**src/rtl/stage_audio_output.sv**
```systemverilog
`default_nettype none
// ============================================================================
// Module      : stage_audio_output
// Description : Last stage of the audio pipeline. Mixed 16-bit samples are
//               queued in a small FIFO. Each sample is sent to an external DAC
//               as a Philips I2S frame. The mono sample is repeated on the
//               left and right channels. Overflow and underflow are reported
//               as sticky flags.
// Revision    : 1.0 - initial release
// ============================================================================
module stage_audio_output #(
    parameter int FIFO_DEPTH  = 4,
    parameter int START_LEVEL = 2,
    parameter int BCLK_DIV    = 4
) (
    input  logic                          i_Clock,
    input  logic                          i_Reset_n,
    input  logic                          i_Enable,
    input  logic                          i_SampleReady,
    input  logic [15:0]                   i_Sample,
    output logic                          o_I2S_BCLK,
    output logic                          o_I2S_LRCLK,
    output logic                          o_I2S_DATA,
    output logic [$clog2(FIFO_DEPTH):0]   o_FifoLevel,
    output logic                          o_Overflow,
    output logic                          o_Underflow
);

    localparam int c_AW = $clog2(FIFO_DEPTH);
    localparam int c_DW = (BCLK_DIV > 1) ? $clog2(BCLK_DIV) : 1;
    localparam logic [c_DW-1:0] c_DIV_TC = c_DW'(BCLK_DIV - 1);
    localparam logic [c_AW:0]   c_DEPTH  = (c_AW+1)'(FIFO_DEPTH);
    localparam logic [c_AW:0]   c_START  = (c_AW+1)'(START_LEVEL);

    typedef enum logic [0:0] {
        S_IDLE = 1'b0,
        S_RUN  = 1'b1
    } state_t;

    state_t             r_state;
    state_t             w_state_next;

    // Sample FIFO
    logic [15:0]        r_mem [FIFO_DEPTH];
    logic [c_AW-1:0]    r_wr_ptr;
    logic [c_AW-1:0]    r_rd_ptr;
    logic [c_AW:0]      r_level;
    logic               r_overflow;
    logic               r_underflow;

    // Serialiser
    logic [c_DW-1:0]    r_div;
    logic               r_bclk;
    logic               r_lrclk;
    logic [4:0]         r_slot;
    logic [15:0]        r_shift;
    logic [15:0]        r_hold;

    logic               w_full;
    logic               w_empty;
    logic               w_pop;
    logic               w_stop;
    logic               w_wr_en;
    logic               w_rd_en;
    logic [15:0]        w_pop_data;
    logic               w_tc;
    logic               w_bclk_fall;
    logic               w_frame_wrap;
    logic [4:0]         w_slot_next;

    assign w_full       = (r_level == c_DEPTH);
    assign w_empty      = (r_level == '0);
    // A pop from an empty FIFO supplies silence.
    assign w_pop_data   = w_empty ? 16'h0000 : r_mem[r_rd_ptr];
    // When full, a write is still accepted if the same cycle frees a slot.
    assign w_wr_en      = i_SampleReady && (!w_full || w_pop);
    assign w_rd_en      = w_pop && !w_empty;

    assign w_tc         = (r_div == c_DIV_TC);
    assign w_bclk_fall  = (r_state == S_RUN) && w_tc && r_bclk;
    assign w_slot_next  = r_slot + 5'd1;
    assign w_frame_wrap = w_bclk_fall && (r_slot == 5'd31);

    // State register
    always_ff @(posedge i_Clock or negedge i_Reset_n) begin
        if (!i_Reset_n) begin
            r_state <= S_IDLE;
        end else begin
            r_state <= w_state_next;
        end
    end

    // Next state, FIFO pop request and stop request
    always_comb begin
        w_state_next = r_state;
        w_pop        = 1'b0;
        w_stop       = 1'b0;
        case (r_state)
            S_IDLE: begin
                if (i_Enable && (r_level >= c_START)) begin
                    w_state_next = S_RUN;
                    w_pop        = 1'b1;
                end
            end
            S_RUN: begin
                if (w_frame_wrap) begin
                    if (!i_Enable) begin
                        w_state_next = S_IDLE;
                        w_stop       = 1'b1;
                    end else begin
                        w_pop        = 1'b1;
                    end
                end
            end
            default: begin
                w_state_next = S_IDLE;
            end
        endcase
    end

    // FIFO storage. Data needs no reset because the level gates every read.
    always_ff @(posedge i_Clock) begin
        if (w_wr_en) begin
            r_mem[r_wr_ptr] <= i_Sample;
        end
    end

    // FIFO pointers, level and sticky status flags
    always_ff @(posedge i_Clock or negedge i_Reset_n) begin
        if (!i_Reset_n) begin
            r_wr_ptr    <= '0;
            r_rd_ptr    <= '0;
            r_level     <= '0;
            r_overflow  <= 1'b0;
            r_underflow <= 1'b0;
        end else begin
            if (w_wr_en) begin
                r_wr_ptr <= r_wr_ptr + 1'b1;
            end
            if (w_rd_en) begin
                r_rd_ptr <= r_rd_ptr + 1'b1;
            end
            case ({w_wr_en, w_rd_en})
                2'b10:   r_level <= r_level + 1'b1;
                2'b01:   r_level <= r_level - 1'b1;
                default: r_level <= r_level;
            endcase
            if (i_SampleReady && w_full && !w_pop) begin
                r_overflow <= 1'b1;
            end
            if (w_pop && w_empty) begin
                r_underflow <= 1'b1;
            end
        end
    end

    // I2S bit-clock divider, slot counter and data/word-select shifter
    always_ff @(posedge i_Clock or negedge i_Reset_n) begin
        if (!i_Reset_n) begin
            r_div   <= '0;
            r_bclk  <= 1'b0;
            r_lrclk <= 1'b0;
            r_slot  <= '0;
            r_shift <= '0;
            r_hold  <= '0;
        end else if (r_state == S_IDLE) begin
            if (w_pop) begin
                r_div   <= '0;
                r_bclk  <= 1'b0;
                r_lrclk <= 1'b0;
                r_slot  <= '0;
                r_shift <= w_pop_data;
                r_hold  <= w_pop_data;
            end
        end else begin
            r_div <= w_tc ? '0 : r_div + 1'b1;
            if (w_tc) begin
                r_bclk <= ~r_bclk;
            end
            // Data and word select change only on BCLK falling edges.
            if (w_bclk_fall) begin
                r_slot  <= w_slot_next;
                r_lrclk <= (w_slot_next >= 5'd15) && (w_slot_next <= 5'd30);
                if (w_stop) begin
                    r_div   <= '0;
                    r_bclk  <= 1'b0;
                    r_lrclk <= 1'b0;
                    r_slot  <= '0;
                    r_shift <= '0;
                end else if (w_pop) begin
                    r_shift <= w_pop_data;
                    r_hold  <= w_pop_data;
                end else if (w_slot_next == 5'd16) begin
                    r_shift <= r_hold;
                end else begin
                    r_shift <= {r_shift[14:0], 1'b0};
                end
            end
        end
    end

    assign o_I2S_BCLK  = r_bclk;
    assign o_I2S_LRCLK = r_lrclk;
    assign o_I2S_DATA  = r_shift[15];
    assign o_FifoLevel = r_level;
    assign o_Overflow  = r_overflow;
    assign o_Underflow = r_underflow;

endmodule
`default_nettype wire

```
**config.mk**
```make
export PLATFORM = ihp-sg13g2
export DESIGN_NAME = stage_audio_output
export DESIGN_NICKNAME = d
export VERILOG_FILES = /design/src/rtl/stage_audio_output.sv
export SDC_FILE = /design/constraint.sdc
export NUM_CORES = 1
export LEC_CHECK = 0
export ABC_AREA = 1
export CAP_MARGIN = 40
export CORE_MARGIN = 20
export CORE_UTILIZATION = 55
export CTS_CLUSTER_SIZE = 7
export DETAILED_ROUTE_END_ITERATION = 10
export DONT_BUFFER_PORTS = 1
export PLACE_DENSITY = 0.79
export RECOVER_POWER = 25
export SETUP_SLACK_MARGIN = 0.5
export SLEW_MARGIN = 20
export SYNTH_ARGS = -nofsm -noshare
export SYNTH_HDL_FRONTEND = slang
export SYNTH_SLANG_ARGS = --single-unit
```
**constraint.sdc**
```tcl
create_clock -name i_Clock -period 3.3 [get_ports i_Clock]
set_clock_uncertainty 0.1 [all_clocks]
set_input_delay 0.495 -clock i_Clock [delete_from_list [all_inputs] [get_ports i_Clock]]
set_output_delay 0.495 -clock i_Clock [all_outputs]
set_load 0.05 [all_outputs]
```
**ihp-sg13g2_excerpts/config.mk**
```make
# Excerpt of ihp-sg13g2/config.mk
# A value set with ?= is a default, which the design's own settings replace.
export DONT_USE_CELLS += \
sg13g2_lgcp_1 \
sg13g2_sighold \
sg13g2_slgcp_1 \
sg13g2_dfrbp_2
export IO_PLACER_V ?= Metal2
export IO_PLACER_H ?= Metal3
export CORE_MARGIN ?= 17.5
export PLACE_DENSITY ?= 0.65
export MIN_ROUTING_LAYER    ?= Metal2
export MAX_ROUTING_LAYER    ?= Metal5
```
**ihp-sg13g2_excerpts/tech.lef**
```lef
# Excerpt of ihp-sg13g2/lef/sg13g2_tech.lef
LAYER Metal1
  TYPE ROUTING ;
  DIRECTION HORIZONTAL ;
  PITCH 0.42 ;
  WIDTH 0.16 ;
END Metal1
LAYER Metal2
  TYPE ROUTING ;
  DIRECTION VERTICAL ;
  PITCH 0.48 ;
  WIDTH 0.20 ;
END Metal2
LAYER Metal3
  TYPE ROUTING ;
  DIRECTION HORIZONTAL ;
  PITCH 0.42 ;
  WIDTH 0.20 ;
END Metal3
LAYER Metal4
  TYPE ROUTING ;
  DIRECTION VERTICAL ;
  PITCH 0.48 ;
  WIDTH 0.20 ;
END Metal4
LAYER Metal5
  TYPE ROUTING ;
  DIRECTION HORIZONTAL ;
  PITCH 0.42 ;
  WIDTH 0.20 ;
END Metal5
# Excerpt of ihp-sg13g2/lef/sg13g2_stdcell.lef
SITE CoreSite
  CLASS CORE ;
  SIZE 0.48 BY 3.78 ;
END CoreSite
```
**ihp-sg13g2_excerpts/setRC.tcl**
```tcl
# Excerpt of ihp-sg13g2/setRC.tcl
# kohm/um and pF/um, for estimates until the routed wires are extracted.
set_layer_rc -layer Metal2 -resistance 2.53519E-03 -capacitance 1.69121E-04
set_layer_rc -layer Metal3 -resistance 1.54329E-03 -capacitance 1.82832E-04
set_layer_rc -layer Metal4 -resistance 6.31424E-04 -capacitance 1.66454E-04
set_layer_rc -layer Metal5 -resistance 6.84051E-04 -capacitance 8.57431E-05
set_wire_rc -signal -resistance 2.07259E-03 -capacitance 1.73072E-04
set_wire_rc -clock -resistance 2.48603E-03 -capacitance 1.44812E-04
```
**ihp-sg13g2_excerpts/cells.lib**
```liberty
/* Excerpt of the cell library that the flow read, with its values unchanged. It holds, for a
   selection of cell families, the type with the most instances after synthesis (run 1). It also
   covers part of the worst setup path after synthesis (run 1). Delay tables are given for some arcs
   of that path, cut to the rows and columns near its slews and loads. Where several tables fit an
   arc's edges, the slowest sets its delay; tables that set no delay on this path are left out.
   Everything else is left out. */
/* ihp-sg13g2/lib/sg13g2_stdcell_typ_1p20V_25C.lib */
library (sg13g2_stdcell_typ_1p20V_25C) {
  delay_model : table_lookup;
  capacitive_load_unit (1,pf);
  leakage_power_unit : "1pW";
  time_unit : "1ns";
  voltage_unit : "1V";
  nom_temperature : 25;
  nom_voltage : 1.2;
  operating_conditions (sg13g2_stdcell_typ_1p20V_25C) {
    process : 1;
    temperature : 25;
    voltage : 1.2;
  }
  lu_table_template (TIMING_DELAY_7x7ds1) {
    variable_1 : input_net_transition;
    variable_2 : total_output_net_capacitance;
  }
  cell (sg13g2_buf_2) {
    area : 9.072;
    pin (X) {
      direction : "output";
      function : "A";
      timing () {
        related_pin : "A";
        timing_sense : positive_unate;
        timing_type : combinational;
        cell_rise (TIMING_DELAY_7x7ds1) {
          index_1 ("0.0186, 0.0966");
          index_2 ("0.001, 0.0468, 0.078");
          values ( \
            "0.0560683, 0.126202, 0.169967", \
            "0.0935084, 0.164723, 0.20844" \
          );
        }
      }
    }
    pin (A) {
      direction : "input";
      capacitance : 0.00261926;
    }
  }
  cell (sg13g2_dfrbpq_1) {
    area : 48.9888;
    cell_leakage_power : 510.516;
    pin (Q) {
      direction : "output";
      function : "IQ";
      timing () {
        related_pin : "CLK";
        timing_sense : non_unate;
        timing_type : rising_edge;
        cell_rise (TIMING_DELAY_7x7ds1) {
          index_1 ("0.0186, 0.0966");
          index_2 ("0.039, 0.0648");
          values ( \
            "0.264872, 0.336742", \
            "0.303134, 0.374646" \
          );
        }
      }
    }
    pin (CLK) {
      direction : "input";
      capacitance : 0.00276968;
    }
    pin (D) {
      direction : "input";
      capacitance : 0.00141962;
    }
    pin (RESET_B) {
      direction : "input";
      capacitance : 0.00508666;
    }
    ff (IQ,IQN) {
      clear : "RESET_B'";
      clocked_on : "CLK";
      next_state : "D";
    }
  }
  cell (sg13g2_inv_1) {
    area : 5.4432;
    pin (Y) {
      direction : "output";
      function : "!(A)";
      timing () {
        related_pin : "A";
        timing_sense : negative_unate;
        timing_type : combinational;
        cell_fall (TIMING_DELAY_7x7ds1) {
          index_1 ("0.0966, 0.174, 0.3294");
          index_2 ("0.001, 0.0234, 0.039");
          values ( \
            "0.0396842, 0.11785, 0.155482", \
            "0.0504068, 0.151895, 0.196172", \
            "0.0639681, 0.20284, 0.259958" \
          );
        }
      }
    }
    pin (A) {
      direction : "input";
      capacitance : 0.00286745;
    }
  }
  cell (sg13g2_nand2_1) {
    area : 7.2576;
    cell_leakage_power : 81.2456;
    pin (Y) {
      direction : "output";
      function : "!(A*B)";
    }
    pin (A) {
      direction : "input";
      capacitance : 0.00288593;
    }
    pin (B) {
      direction : "input";
      capacitance : 0.00297812;
    }
  }
  cell (sg13g2_nand2_2) {
    area : 10.8864;
    pin (Y) {
      direction : "output";
      function : "!(A*B)";
      timing () {
        related_pin : "A";
        timing_sense : negative_unate;
        timing_type : combinational;
        cell_fall (TIMING_DELAY_7x7ds1) {
          index_1 ("0.0966, 0.174, 0.3294");
          index_2 ("0.001, 0.0468, 0.078");
          values ( \
            "0.0486642, 0.169885, 0.237191", \
            "0.0604594, 0.205843, 0.277278", \
            "0.0763355, 0.262417, 0.345925" \
          );
        }
      }
    }
    pin (A) {
      direction : "input";
      capacitance : 0.00559162;
    }
    pin (B) {
      direction : "input";
      capacitance : 0.00571313;
    }
  }
  cell (sg13g2_nor3_2) {
    area : 16.3296;
    pin (Y) {
      direction : "output";
      function : "!(A+B+C)";
      timing () {
        related_pin : "C";
        timing_sense : negative_unate;
        timing_type : combinational;
        cell_rise (TIMING_DELAY_7x7ds1) {
          index_1 ("0.0186, 0.0966, 0.174");
          index_2 ("0.001, 0.0468");
          values ( \
            "0.0462979, 0.253526", \
            "0.0695274, 0.282839", \
            "0.0837911, 0.313448" \
          );
        }
      }
    }
    pin (A) {
      direction : "input";
      capacitance : 0.00575969;
    }
    pin (B) {
      direction : "input";
      capacitance : 0.0057518;
    }
    pin (C) {
      direction : "input";
      capacitance : 0.00557185;
    }
  }
  cell (sg13g2_o21ai_1) {
    area : 9.072;
    cell_leakage_power : 126.64;
    pin (Y) {
      direction : "output";
      function : "!((A1+A2)*B1)";
      timing () {
        related_pin : "B1";
        timing_sense : negative_unate;
        timing_type : combinational;
        when : "(!A1 * A2)";
        cell_fall (TIMING_DELAY_7x7ds1) {
          index_1 ("0.0186, 0.0966");
          index_2 ("0.001, 0.0234");
          values ( \
            "0.0305325, 0.125421", \
            "0.0513187, 0.164905" \
          );
        }
      }
    }
    pin (A1) {
      direction : "input";
      capacitance : 0.00337155;
    }
    pin (A2) {
      direction : "input";
      capacitance : 0.0033406;
    }
    pin (B1) {
      direction : "input";
      capacitance : 0.00320963;
    }
  }
}
```
# The excerpt's cells in the synthesized netlist (run 1)
synth_cell_usage:
  columns: ["cell", "n", "total_area_um2"]
  rows:
  - ["o21ai_1", 117, 1061.4]
  - ["dfrbpq_1", 115, 5633.7]
  - ["nand2_1", 113, 820.1]
  - ["inv_1", 66, 359.3]
  - ["buf_2", 11, 99.8]
  - ["nor3_2", 2, 32.7]
  - ["nand2_2", 2, 21.8]
  - ["other types (18)", 208, 1917.2]
  - ["all cells", 634, 9945.9]

# Slew, load and delay along the worst setup path after synthesis (run 1)
# Ideal clock, no wire load.
synth_launch:
  path_kind: "register to register"
  launch_clk_at_ns: 0.0000
synth_arcs:
  columns: ["cell", "pins", "edge_in_out", "input_slew_ns", "fanout", "output_load_pF", "cell_delay_ns"]
  rows:
  - ["dfrbpq_1", "CLK->Q", "rise->rise", 0.0000, 2, 0.0529, 0.2946]
  - ["inv_1", "A->Y", "rise->fall", 0.2214, 2, 0.0088, 0.0938]
  - ["nor3_2", "B->Y", "fall->rise", 0.0685, 4, 0.0120, 0.1305]
  - ["nand3_1", "B->Y", "rise->fall", 0.1165, 4, 0.0116, 0.1538]
  - ["o21ai_1", "B1->Y", "fall->rise", 0.1303, 1, 0.0027, 0.0634]
  - ["buf_2", "A->X", "rise->rise", 0.0703, 9, 0.0295, 0.1250]
  - ["nor2b_2", "A->Y", "rise->fall", 0.0715, 3, 0.0136, 0.0536]
  - ["nor3_2", "C->Y", "fall->rise", 0.0398, 4, 0.0195, 0.1369]
  - ["nand2_2", "A->Y", "rise->fall", 0.1578, 5, 0.0154, 0.1020]
  - ["buf_2", "A->X", "fall->fall", 0.0792, 10, 0.0284, 0.1267]
  - ["nand2_1", "A->Y", "fall->rise", 0.0566, 1, 0.0033, 0.0406]
  - ["o21ai_1", "B1->Y", "rise->fall", 0.0315, 1, 0.0014, 0.0358]
synth_path_end:
  arrival_time_ns: 1.3568
  t_required_ns: 3.0774
  path_slack_ns: 1.7206

==> impl_metrics.env, run 1 <==
export IMPL_ant_nets=0
export IMPL_cp_max_fo=8
export IMPL_cts_buffers_inserted=49
export IMPL_reg2reg_depth=10
export IMPL_p_sw_share_pct=27.8
export IMPL_postCtsSetupRepairBufs=0
export IMPL_layout_setup_ws_ns=1.03
export IMPL_min_period_ns=2.27
export IMPL_holdWs_ns=0.0693
export IMPL_synth_most_common_cell="o21ai_1"
export IMPL_route_detailed_drc=0
export IMPL_insertion_delay_ns=0.43
export IMPL_wl_um=17100
export IMPL_yosys_top_cells_area="dfrbpq_1 57%, o21ai_1 11%, nand2_1 8.2%"
export IMPL_critPathArrivalTime_ns=2.46
export IMPL_max_slew_margin_rel_pct=85.4
export IMPL_setup_viol=0
export IMPL_p_seq_share_pct=55.5
export IMPL_start_util_pct=57.8
export IMPL_syn_inst=634
export IMPL_p_leak_nw=430
export IMPL_pwr_share_comb_pct=23.4
export IMPL_synthTopCellsByCount="117 x o21ai_1, 115 x dfrbpq_1, 113 x nand2_1"
export IMPL_pwr_share_clk_pct=21.1
export IMPL_cts_tree="done"
export IMPL_cp_data_required_time_ns=3.49
export IMPL_cts_htree_levels=5
export IMPL_clkTransAtPathRegs_ns=0.04
export IMPL_endpoint_kind="flip-flop"
export IMPL_synth_warning_count=1
export IMPL_worst_slew_pin_slew_ns=0.366
export IMPL_dpl_hpwl_um=12100
export IMPL_wl_per_cell_um=22.2
export IMPL_synth_top_area_cell="dfrbpq_1"
export IMPL_hold_buffers=0
export IMPL_num_rows=34
export IMPL_pin_count=28
export IMPL_grt_setup_unrepaired="false"
export IMPL_tns_ns=0
export IMPL_final_nets=777
export IMPL_cts_sinks=115
export IMPL_hold_viol=0
export IMPL_synth_top_area_share_pct=56.6
export IMPL_powerDensity_nw_per_um2=484
export IMPL_outcome="complete, but fails checks"
export IMPL_p_sw_mw=1.52
export IMPL_drv_fanout=1
export IMPL_n_antenna_cell=0
export IMPL_drv_slew=0
export IMPL_ys_flop_type="dfrbpq_1"
export IMPL_vias=4556
export IMPL_taps=0
export IMPL_max_clock_path_buffers=3
export IMPL_io_buffers=0
export IMPL_grt_max_degree=52
export IMPL_syn_avg_cell_area_sq_um=15.7
export IMPL_drive_gt1_share_pct=7.29
export IMPL_ys_seq_elements=115
export IMPL_ir_drop_uv=7220
export IMPL_first_iter_violations=233
export IMPL_min_path_type="primary input to async pin"
export IMPL_syn_to_final_growth_pct=13.9
export IMPL_die_area_sq_um=30400
export IMPL_drv_cap=0
export IMPL_critPathKind="flip-flop to flip-flop"
export IMPL_ys_types=25
export IMPL_max_freq_mhz=440
export IMPL_first_pass_iters=4
export IMPL_period_share_pct=68.9
export IMPL_syn_cell_area_sq_um=9950
export IMPL_power_internal_mw=3.96
export IMPL_grt_pass1_vias=4589
export IMPL_fp_dieW_um=174
export IMPL_grt_overflow_total=0
export IMPL_pre_cts_ws_ns=1.04
export IMPL_ys_seq_area_share_pct=56.6
export IMPL_violations="fanout limit"
export IMPL_core_sq_um=17200
export IMPL_grtUsageTotal_pct=7.64
export IMPL_antenna_found_initial=0
export IMPL_critPathLaunchType="flip-flop"
export IMPL_cts_resized=0
export IMPL_vias_per_cell=5.93
export IMPL_gp_congestion=0.482
export IMPL_grt_pass1_wl_um=27500
export IMPL_root_buffer="buf_4"
export IMPL_fp_dieH_um=174
==> cells in the final DEF (no fill, tap or decap) <==
| master | Yosys | layout |
|---|---|---|
| tiehi | 1 | 64 |
| nand2_2 | 2 | 2 |
| buf_8 | 1 | 16 |
| a21oi_1 | 53 | 53 |
| inv_1 | 66 | 79 |
| nand2b_1 | 34 | 34 |
| nor2b_2 | 2 | 2 |
| inv_2 | 1 | 1 |
| buf_1 | 24 | 49 |
| o21ai_1 | 117 | 117 |
| nand2_1 | 113 | 113 |
| xnor2_1 | 4 | 4 |
| mux2_1 | 2 | 2 |
| buf_4 | 4 | 33 |
| nand4_1 | 1 | 1 |
| a21o_1 | 3 | 3 |
| dfrbpq_1 | 115 | 115 |
| nor2_1 | 29 | 29 |
| a22oi_1 | 16 | 16 |
| nor3_1 | 3 | 3 |
| nor3_2 | 2 | 2 |
| or2_1 | 1 | 1 |
| xor2_1 | 1 | 1 |
| nand3_1 | 28 | 28 |
==> metrics by stage <==
step           total power, mW  util (%)  instances  area [sq um]
2_1_floorplan             3.96         -        697         10400
3_3_place_gp              4.23      60.4        706         10400
3_5_place_dp              4.31      60.4        706         10400
4_1_cts                   5.48      65.8        768         11300
5_1_grt                   5.77      65.8        768         11300
6_report                  5.49      65.8        768         11300
==> path summary, 6_finish.rpt <==
check                                       start  slack, ns                endpoint
max                        o_I2S_BCLK$_DFFE_PN0P_       1.03   r_mem[2][7]$_DFFE_PP_
min                                     i_Reset_n       0.07    r_div[0]$_DFFE_PN0P_
max reg2reg                o_I2S_BCLK$_DFFE_PN0P_       1.03   r_mem[2][7]$_DFFE_PP_
min reg2reg                r_mem[1][11]$_DFFE_PP_       0.19  r_mem[1][11]$_DFFE_PP_
max in group asynchronous               i_Reset_n       2.99   r_hold[5]$_DFFE_PN0P_
min in group i_Clock                     i_Enable       0.08       r_state$_DFF_PN0_
==> logic make-up after synthesis <==
family | count (synthesis) | share of synthesized area (%)
AOI/OAI and AO/OA | 189 | 17.6
xor gates and xnor gates | 5 | 0.730
buffers and inverters | 107 | 7.26
DFF | 115 | 56.6
muxes | 2 | 0.365
other | 1 | 0.0730
and+or+nand+nor | 215 | 17.3
==> power by group through the flow <==
| stage | combinational [mW] | clock [mW] | sequential [mW] |
|---|---|---|---|
| final | 1.28 | 1.16 | 3.05 |
| after global placement | 1.18 | 0 | 3.05 |
| after global routing | 1.45 | 1.23 | 3.09 |
| after detailed placement | 1.25 | 0 | 3.06 |
| after CTS | 1.27 | 1.16 | 3.05 |
| after floorplan | 0.982 | 0 | 2.98 |
==> flip-flops by register name, summed over array words and instances (netlist names), 2 cells and up <==
name         count
r_wr_ptr         2
r_mem           64
r_hold          16
r_slot           5
r_rd_ptr         2
o_FifoLevel      3
r_shift         16
r_div            2
==> layout make-up <==
type	count	area [sq um]
fill	861	5880
sequential	115	5630
multi-input combinational	411	3580
clock buffer	49	856
tie	64	464
inverter	67	367
timing repair buffer	49	356
clock inverter	13	70.8
==> worst max-delay path, stage by stage (launching register included) <==
cell	delay, ns
dfrbpq_1	0.33
inv_1	0.11
nor3_2	0.17
nand3_1	0.19
o21ai_1	0.22
nor2b_2	0.12
nor2b_2	0.10
nand3_1	0.33
buf_1	0.22
buf_1	0.16
o21ai_1	0.10
==> layer usage <==
metal	vias to the layer above	wire [um]	global-route usage [%]
Metal5	-	0	0
Metal4	0	529	0
Metal1	2369	-	-
Metal2	2075	9240	19.7
Metal3	112	7310	11.8
No activity file was read; power rests on OpenSTA's default activity.
==> inputs of run 2 (changes only) <==
clock period = 2.3 ns   (was 3.3 ns; I/O delays follow)
==> impl_metrics.env, run 2 (synthesis gave the netlist of run 1 again) <==
export IMPL_outcome="complete, but fails checks"
export IMPL_reg_largest_list="r_mem x64, r_hold x16, r_shift x16"
export IMPL_syn_to_final_growth_pct=19.1
export IMPL_first_iter_violations=253
export IMPL_r2r_setup_slack_ns=0.53
export IMPL_power_mw=7.95
export IMPL_pwr_share_clk_pct=20.9
export IMPL_pin_count=28
export IMPL_drv_cap=0
export IMPL_grtUsageTotal_pct=7.82
export IMPL_hold_viol=0
export IMPL_die_area_sq_um=30400
export IMPL_root_buffer="buf_4"
export IMPL_worst_slew_pin_slew_ns=0.375
export IMPL_pwr_share_comb_pct=24.9
export IMPL_largest_reg_flops=64
export IMPL_fp_dieH_um=174
export IMPL_drv_fanout=1
export IMPL_gp_congestion=0.483
export IMPL_layout_setup_ws_ns=0.531
export IMPL_p_leak_nw=411
export IMPL_cp_data_required_time_ns=2.49
export IMPL_top_register="r_mem"
export IMPL_p_seq_share_pct=54.2
export IMPL_vias=4711
export IMPL_num_rows=34
export IMPL_p_sw_share_pct=27.6
export IMPL_tns_ns=0
export IMPL_grt_setup_unrepaired="false"
export IMPL_core_sq_um=17200
export IMPL_route_detailed_drc=0
export IMPL_layout_common_cells="117 x o21ai_1, 114 x dfrbpq_1, 112 x nand2_1, 79 x inv_1, 64 x tiehi"
export IMPL_max_slew_margin_rel_pct=85.1
export IMPL_cp_max_fo=8
export IMPL_period_share_pct=76.9
export IMPL_grt_pass1_vias=4662
export IMPL_critPathArrivalTime_ns=1.96
export IMPL_endpoint_kind="flip-flop"
export IMPL_grt_pass1_wl_um=28200
export IMPL_grt_overflow_total=0
export IMPL_ir_drop_uv=5930
export IMPL_cts_htree_levels=5
export IMPL_final_nets=821
export IMPL_max_freq_mhz=565
export IMPL_cts_buffers_inserted=49
export IMPL_n_antenna_cell=0
export IMPL_min_period_ns=1.77
export IMPL_critPathKind="flip-flop to flip-flop"
export IMPL_min_path_type="primary input to flip-flop"
export IMPL_p_sw_mw=2.19
export IMPL_max_clock_path_buffers=3
export IMPL_ant_nets=0
export IMPL_critPathLaunchType="flip-flop"
export IMPL_final_common_cell="o21ai_1"
export IMPL_power_internal_mw=5.76
export IMPL_cts_sinks=115
export IMPL_wl_um=17400
export IMPL_first_pass_iters=4
export IMPL_io_buffers=0
export IMPL_dpl_hpwl_um=12100
export IMPL_vias_per_cell=5.80
export IMPL_drive_gt1_share_pct=9.24
export IMPL_antenna_found_initial=0
export IMPL_cts_tree="done"
export IMPL_wl_per_cell_um=21.4
export IMPL_insertion_delay_ns=0.42
export IMPL_setup_viol=0
export IMPL_taps=0
export IMPL_clkTransAtPathRegs_ns=0.04
export IMPL_powerDensity_nw_per_um2=671
export IMPL_violations="fanout limit"
export IMPL_drv_slew=0
export IMPL_start_util_pct=57.8
export IMPL_pre_cts_ws_ns=0.278
export IMPL_grt_max_degree=52
export IMPL_fp_dieW_um=174
run 2: what timing repair did:
action / 4_1_cts / 5_1_grt
resized for setup: 0 / 15
setup buffers: 6 / 6
endpoints found under the hold margin: 72 / 6
endpoints found under the setup margin: 62 / 69
pin swaps: 4 / 4
hold buffers: 10 / 4
run 2: area by class of cell:
type	count	area [sq um]
tie	64	464
multi-input combinational	411	3590
clock inverter	13	70.8
sequential	115	5640
clock buffer	49	856
fill	806	5370
inverter	67	367
timing repair buffer	93	864
run 2: per-stage QoR:
step                utilization [%]  area [sq um]  hold WS [ns]  instances
global placement               60.9         10500         0.175        714
CTS                            67.5         11600      0.000708        792
floorplan                         -         10400         0.165        697
global route                   68.8         11800       0.00279        812
detailed placement             60.9         10500         0.180        714
finish                         68.8         11800        0.0217        812
run 2: final timing paths:
| path | start | to | depth (start not counted) |
|---|---|---|---|
| worst max-delay path | r_div[0]$_DFFE_PN0P_ | r_hold[5]$_DFFE_PN0P_ | 10 |
| max in group asynchronous | i_Reset_n | r_hold[0]$_DFFE_PN0P_ | 4 |
| min in group asynchronous | i_Reset_n | r_shift[9]$_DFFE_PN0P_ | 3 |
| worst max register to register | r_div[0]$_DFFE_PN0P_ | r_hold[5]$_DFFE_PN0P_ | 10 |
| worst min register to register | r_mem[3][4]$_DFFE_PP_ | r_mem[3][4]$_DFFE_PP_ | 2 |
| worst min-delay path | i_Sample[8] | r_mem[3][8]$_DFFE_PP_ | 2 |
run 2: per-layer routing:
layer	wire, um	track usage, %	vias to the layer above
Metal1	-	-	2458
Metal2	9510	20.8	2161
Metal3	7150	11.6	92
Metal4	745	0	0
Metal5	0	0	-
run 2: critical path, cell delays in order (launching register included):
cell,delay (ns)
dfrbpq_1,0.21
nand2_1,0.09
nor3_1,0.21
nand3_1,0.15
o21ai_1,0.12
buf_4,0.18
buf_1,0.13
buf_1,0.14
buf_1,0.17
nand2_1,0.08
o21ai_1,0.05
run 2: power by group through the flow:
stage          Combinational (mW)  Sequential [mW]  Clock (mW)
3_3_place_gp                 1.80             4.31           0
4_1_cts                      1.92             4.32        1.67
2_1_floorplan                1.41             4.27           0
3_5_place_dp                 1.87             4.33           0
5_1_grt                      2.26             4.37        1.78
6_report                     1.98             4.31        1.66
==> inputs of run 3 (changes only) <==
PLACE_DENSITY = 0.82   (was 0.79)
clock period = 1.6 ns   (was 2.3 ns; I/O delays follow)
==> impl_metrics.env, run 3 (synthesis gave the netlist of run 1 again) <==
export IMPL_outcome="complete, but fails checks"
export IMPL_violations="hold timing, fanout limit, setup timing"
export IMPL_path_cells="nand2_2, nor3_2, nand3_1, o21ai_1, nor2b_2, nor2b_2, buf_1, buf_1, buf_2, nand2_2, nand2_2, buf_1, xor2_1"
export IMPL_fp_dieH_um=174
export IMPL_critPathKind="flip-flop to flip-flop"
export IMPL_root_buffer="buf_4"
export IMPL_layout_common_cells="117 x o21ai_1, 99 x dfrbpq_1, 73 x inv_1, 67 x nand2_1, 64 x tiehi"
export IMPL_fp_dieW_um=174
export IMPL_cp_max_fo=3
export IMPL_holdWs_ns=-0.196
export IMPL_endpoint_kind="flip-flop"
export IMPL_vias_per_cell=6.89
export IMPL_antenna_found_initial=0
export IMPL_n_antenna_cell=0
export IMPL_wl_per_cell_um=32.2
export IMPL_route_detailed_drc=0
export IMPL_top_register="r_mem"
export IMPL_critical_path_max_stage_delay_ns=0.20
export IMPL_max_slew_margin_rel_pct=90.8
export IMPL_drive_gt1_share_pct=27.6
export IMPL_io_buffers=0
export IMPL_min_path_type="primary input to async pin"
export IMPL_reg_largest_list="r_mem x64, r_hold x16, r_shift x16"
export IMPL_max_clock_path_buffers=3
export IMPL_gp_congestion=0.471
export IMPL_ant_nets=0
export IMPL_max_freq_mhz=593
export IMPL_layout_setup_ws_ns=-0.0867
export IMPL_grt_pass1_wl_um=34200
export IMPL_syn_to_final_growth_pct=42.5
export IMPL_seq_area_sq_um=5660
export IMPL_core_sq_um=17200
export IMPL_grt_pass1_vias=5228
export IMPL_final_nets=885
export IMPL_hold_viol=51
export IMPL_min_period_ns=1.69
export IMPL_worst_slew_pin_slew_ns=0.232
export IMPL_first_pass_iters=5
export IMPL_final_cells=876
export IMPL_drv_slew=0
export IMPL_final_core_util_pct=82.4
export IMPL_cts_htree_levels=5
export IMPL_final_common_cell="o21ai_1"
export IMPL_multi_input_comb_area_sq_um=3930
export IMPL_p_leak_nw=359
export IMPL_critPathLaunchType="flip-flop"
export IMPL_period_share_pct=105
export IMPL_final_cell_area_sq_um=14200
export IMPL_grt_max_degree=52
export IMPL_start_util_pct=57.8
export IMPL_clkTransAtPathRegs_ns=0.04
export IMPL_first_iter_violations=526
export IMPL_largest_reg_flops=64
export IMPL_powerDensity_nw_per_um2=971
export IMPL_critPathArrivalTime_ns=1.90
export IMPL_drv_fanout=1
export IMPL_cts_sinks=115
export IMPL_tns_ns=-0.741
export IMPL_dpl_hpwl_um=13000
export IMPL_drv_cap=0
export IMPL_cts_tree="done"
export IMPL_die_area_sq_um=30400
export IMPL_num_rows=34
export IMPL_placed_area_sq_um=10800
export IMPL_crit_slowest_cell="dfrbpq_2"
export IMPL_grt_setup_unrepaired="true"
export IMPL_cp_data_required_time_ns=1.81
export IMPL_fill_cells=487
export IMPL_pin_count=28
export IMPL_cts_buffers_inserted=49
export IMPL_grtUsageTotal_pct=9.59
export IMPL_insertion_delay_ns=0.44
export IMPL_grt_overflow_total=0
export IMPL_dp_cells=731
export IMPL_ir_drop_uv=13200
export IMPL_taps=0
export IMPL_setup_viol=31
export IMPL_vias=6038
export IMPL_wl_um=28200
## run 3: changes by cell type in the layout (fill, tap and decap cells not counted), sizes merged
| cell | change |
|---|---|
| buf | +60 |
| dlygate4sd3 | +4 |
## run 3: stage by stage
| stage | setup WS (ns) | power (mW) |
|---|---|---|
| finish | -0.0867 | 13.8 |
| global route | -0.184 | 14.3 |
| CTS | 0.136 | 12.4 |
| detailed placement | -0.0660 | 9.20 |
| global placement | 0.0662 | 9.02 |
| floorplan | 0.124 | 8.43 |
## run 3: critical path: cells and delay by family (launching register included)
family          cells  cell delay [ns]
flops               1             0.20
xor+xnor            1             0.12
simple gates        7             0.68
compound gates      1             0.10
buf+inv             4             0.36
## run 3: area by class of cell
cell class	instances	area share (%)
Clock inverter	13	0.499
Inverter	67	2.71
Tie cell	64	3.28
Sequential cell	115	39.9
Multi-Input combinational cell	411	27.7
Clock buffer	49	6.04
Timing Repair Buffer	157	19.8
## run 3: power by group
part	total, mW	switching (mW)	internal [mW]
clock network	2.51	1.00	1.51
logic	4.89	2.70	2.20
registers	6.36	0.644	5.71
## run 3: layer usage
metal   wire length [um]  up-vias  global-route usage [%]  share of wire (%)
Metal3             10000      600                    12.9                 36
Metal1                 -     2595                       -                  -
Metal2             13900     2839                    26.8                 49
Metal4              4260        4                   0.442                 15
Metal5                16        -                       0              0.057
## run 3: what timing repair did
item	in CTS	in global routing
pin swaps	15	18
setup buffers	38	27
hold buffers	17	1
resized for setup	122	114
endpoints found under the setup margin	119	120
hold endpoints to repair	121	55
## run 3: path summary, 6_finish.rpt
kind | endpoint | slack (ns) | startpoint | cells past startpoint
min in group i_Clock | o_Overflow$_DFFE_PN0P_ | 0.13 | i_Enable | 4
max in group asynchronous | o_I2S_LRCLK$_DFFE_PN0P_ | 1.52 | i_Reset_n | 0
setup / recovery | o_FifoLevel[0]$_DFFE_PN0P_ | -0.09 | r_div[0]$_DFFE_PN0P_ | 13
hold reg to reg | r_mem[0][10]$_DFFE_PP_ | 0.20 | r_mem[0][10]$_DFFE_PP_ | 2
setup reg to reg | o_FifoLevel[0]$_DFFE_PN0P_ | -0.09 | r_div[0]$_DFFE_PN0P_ | 13
hold / removal | o_I2S_BCLK$_DFFE_PN0P_ | -0.20 | i_Reset_n | 0
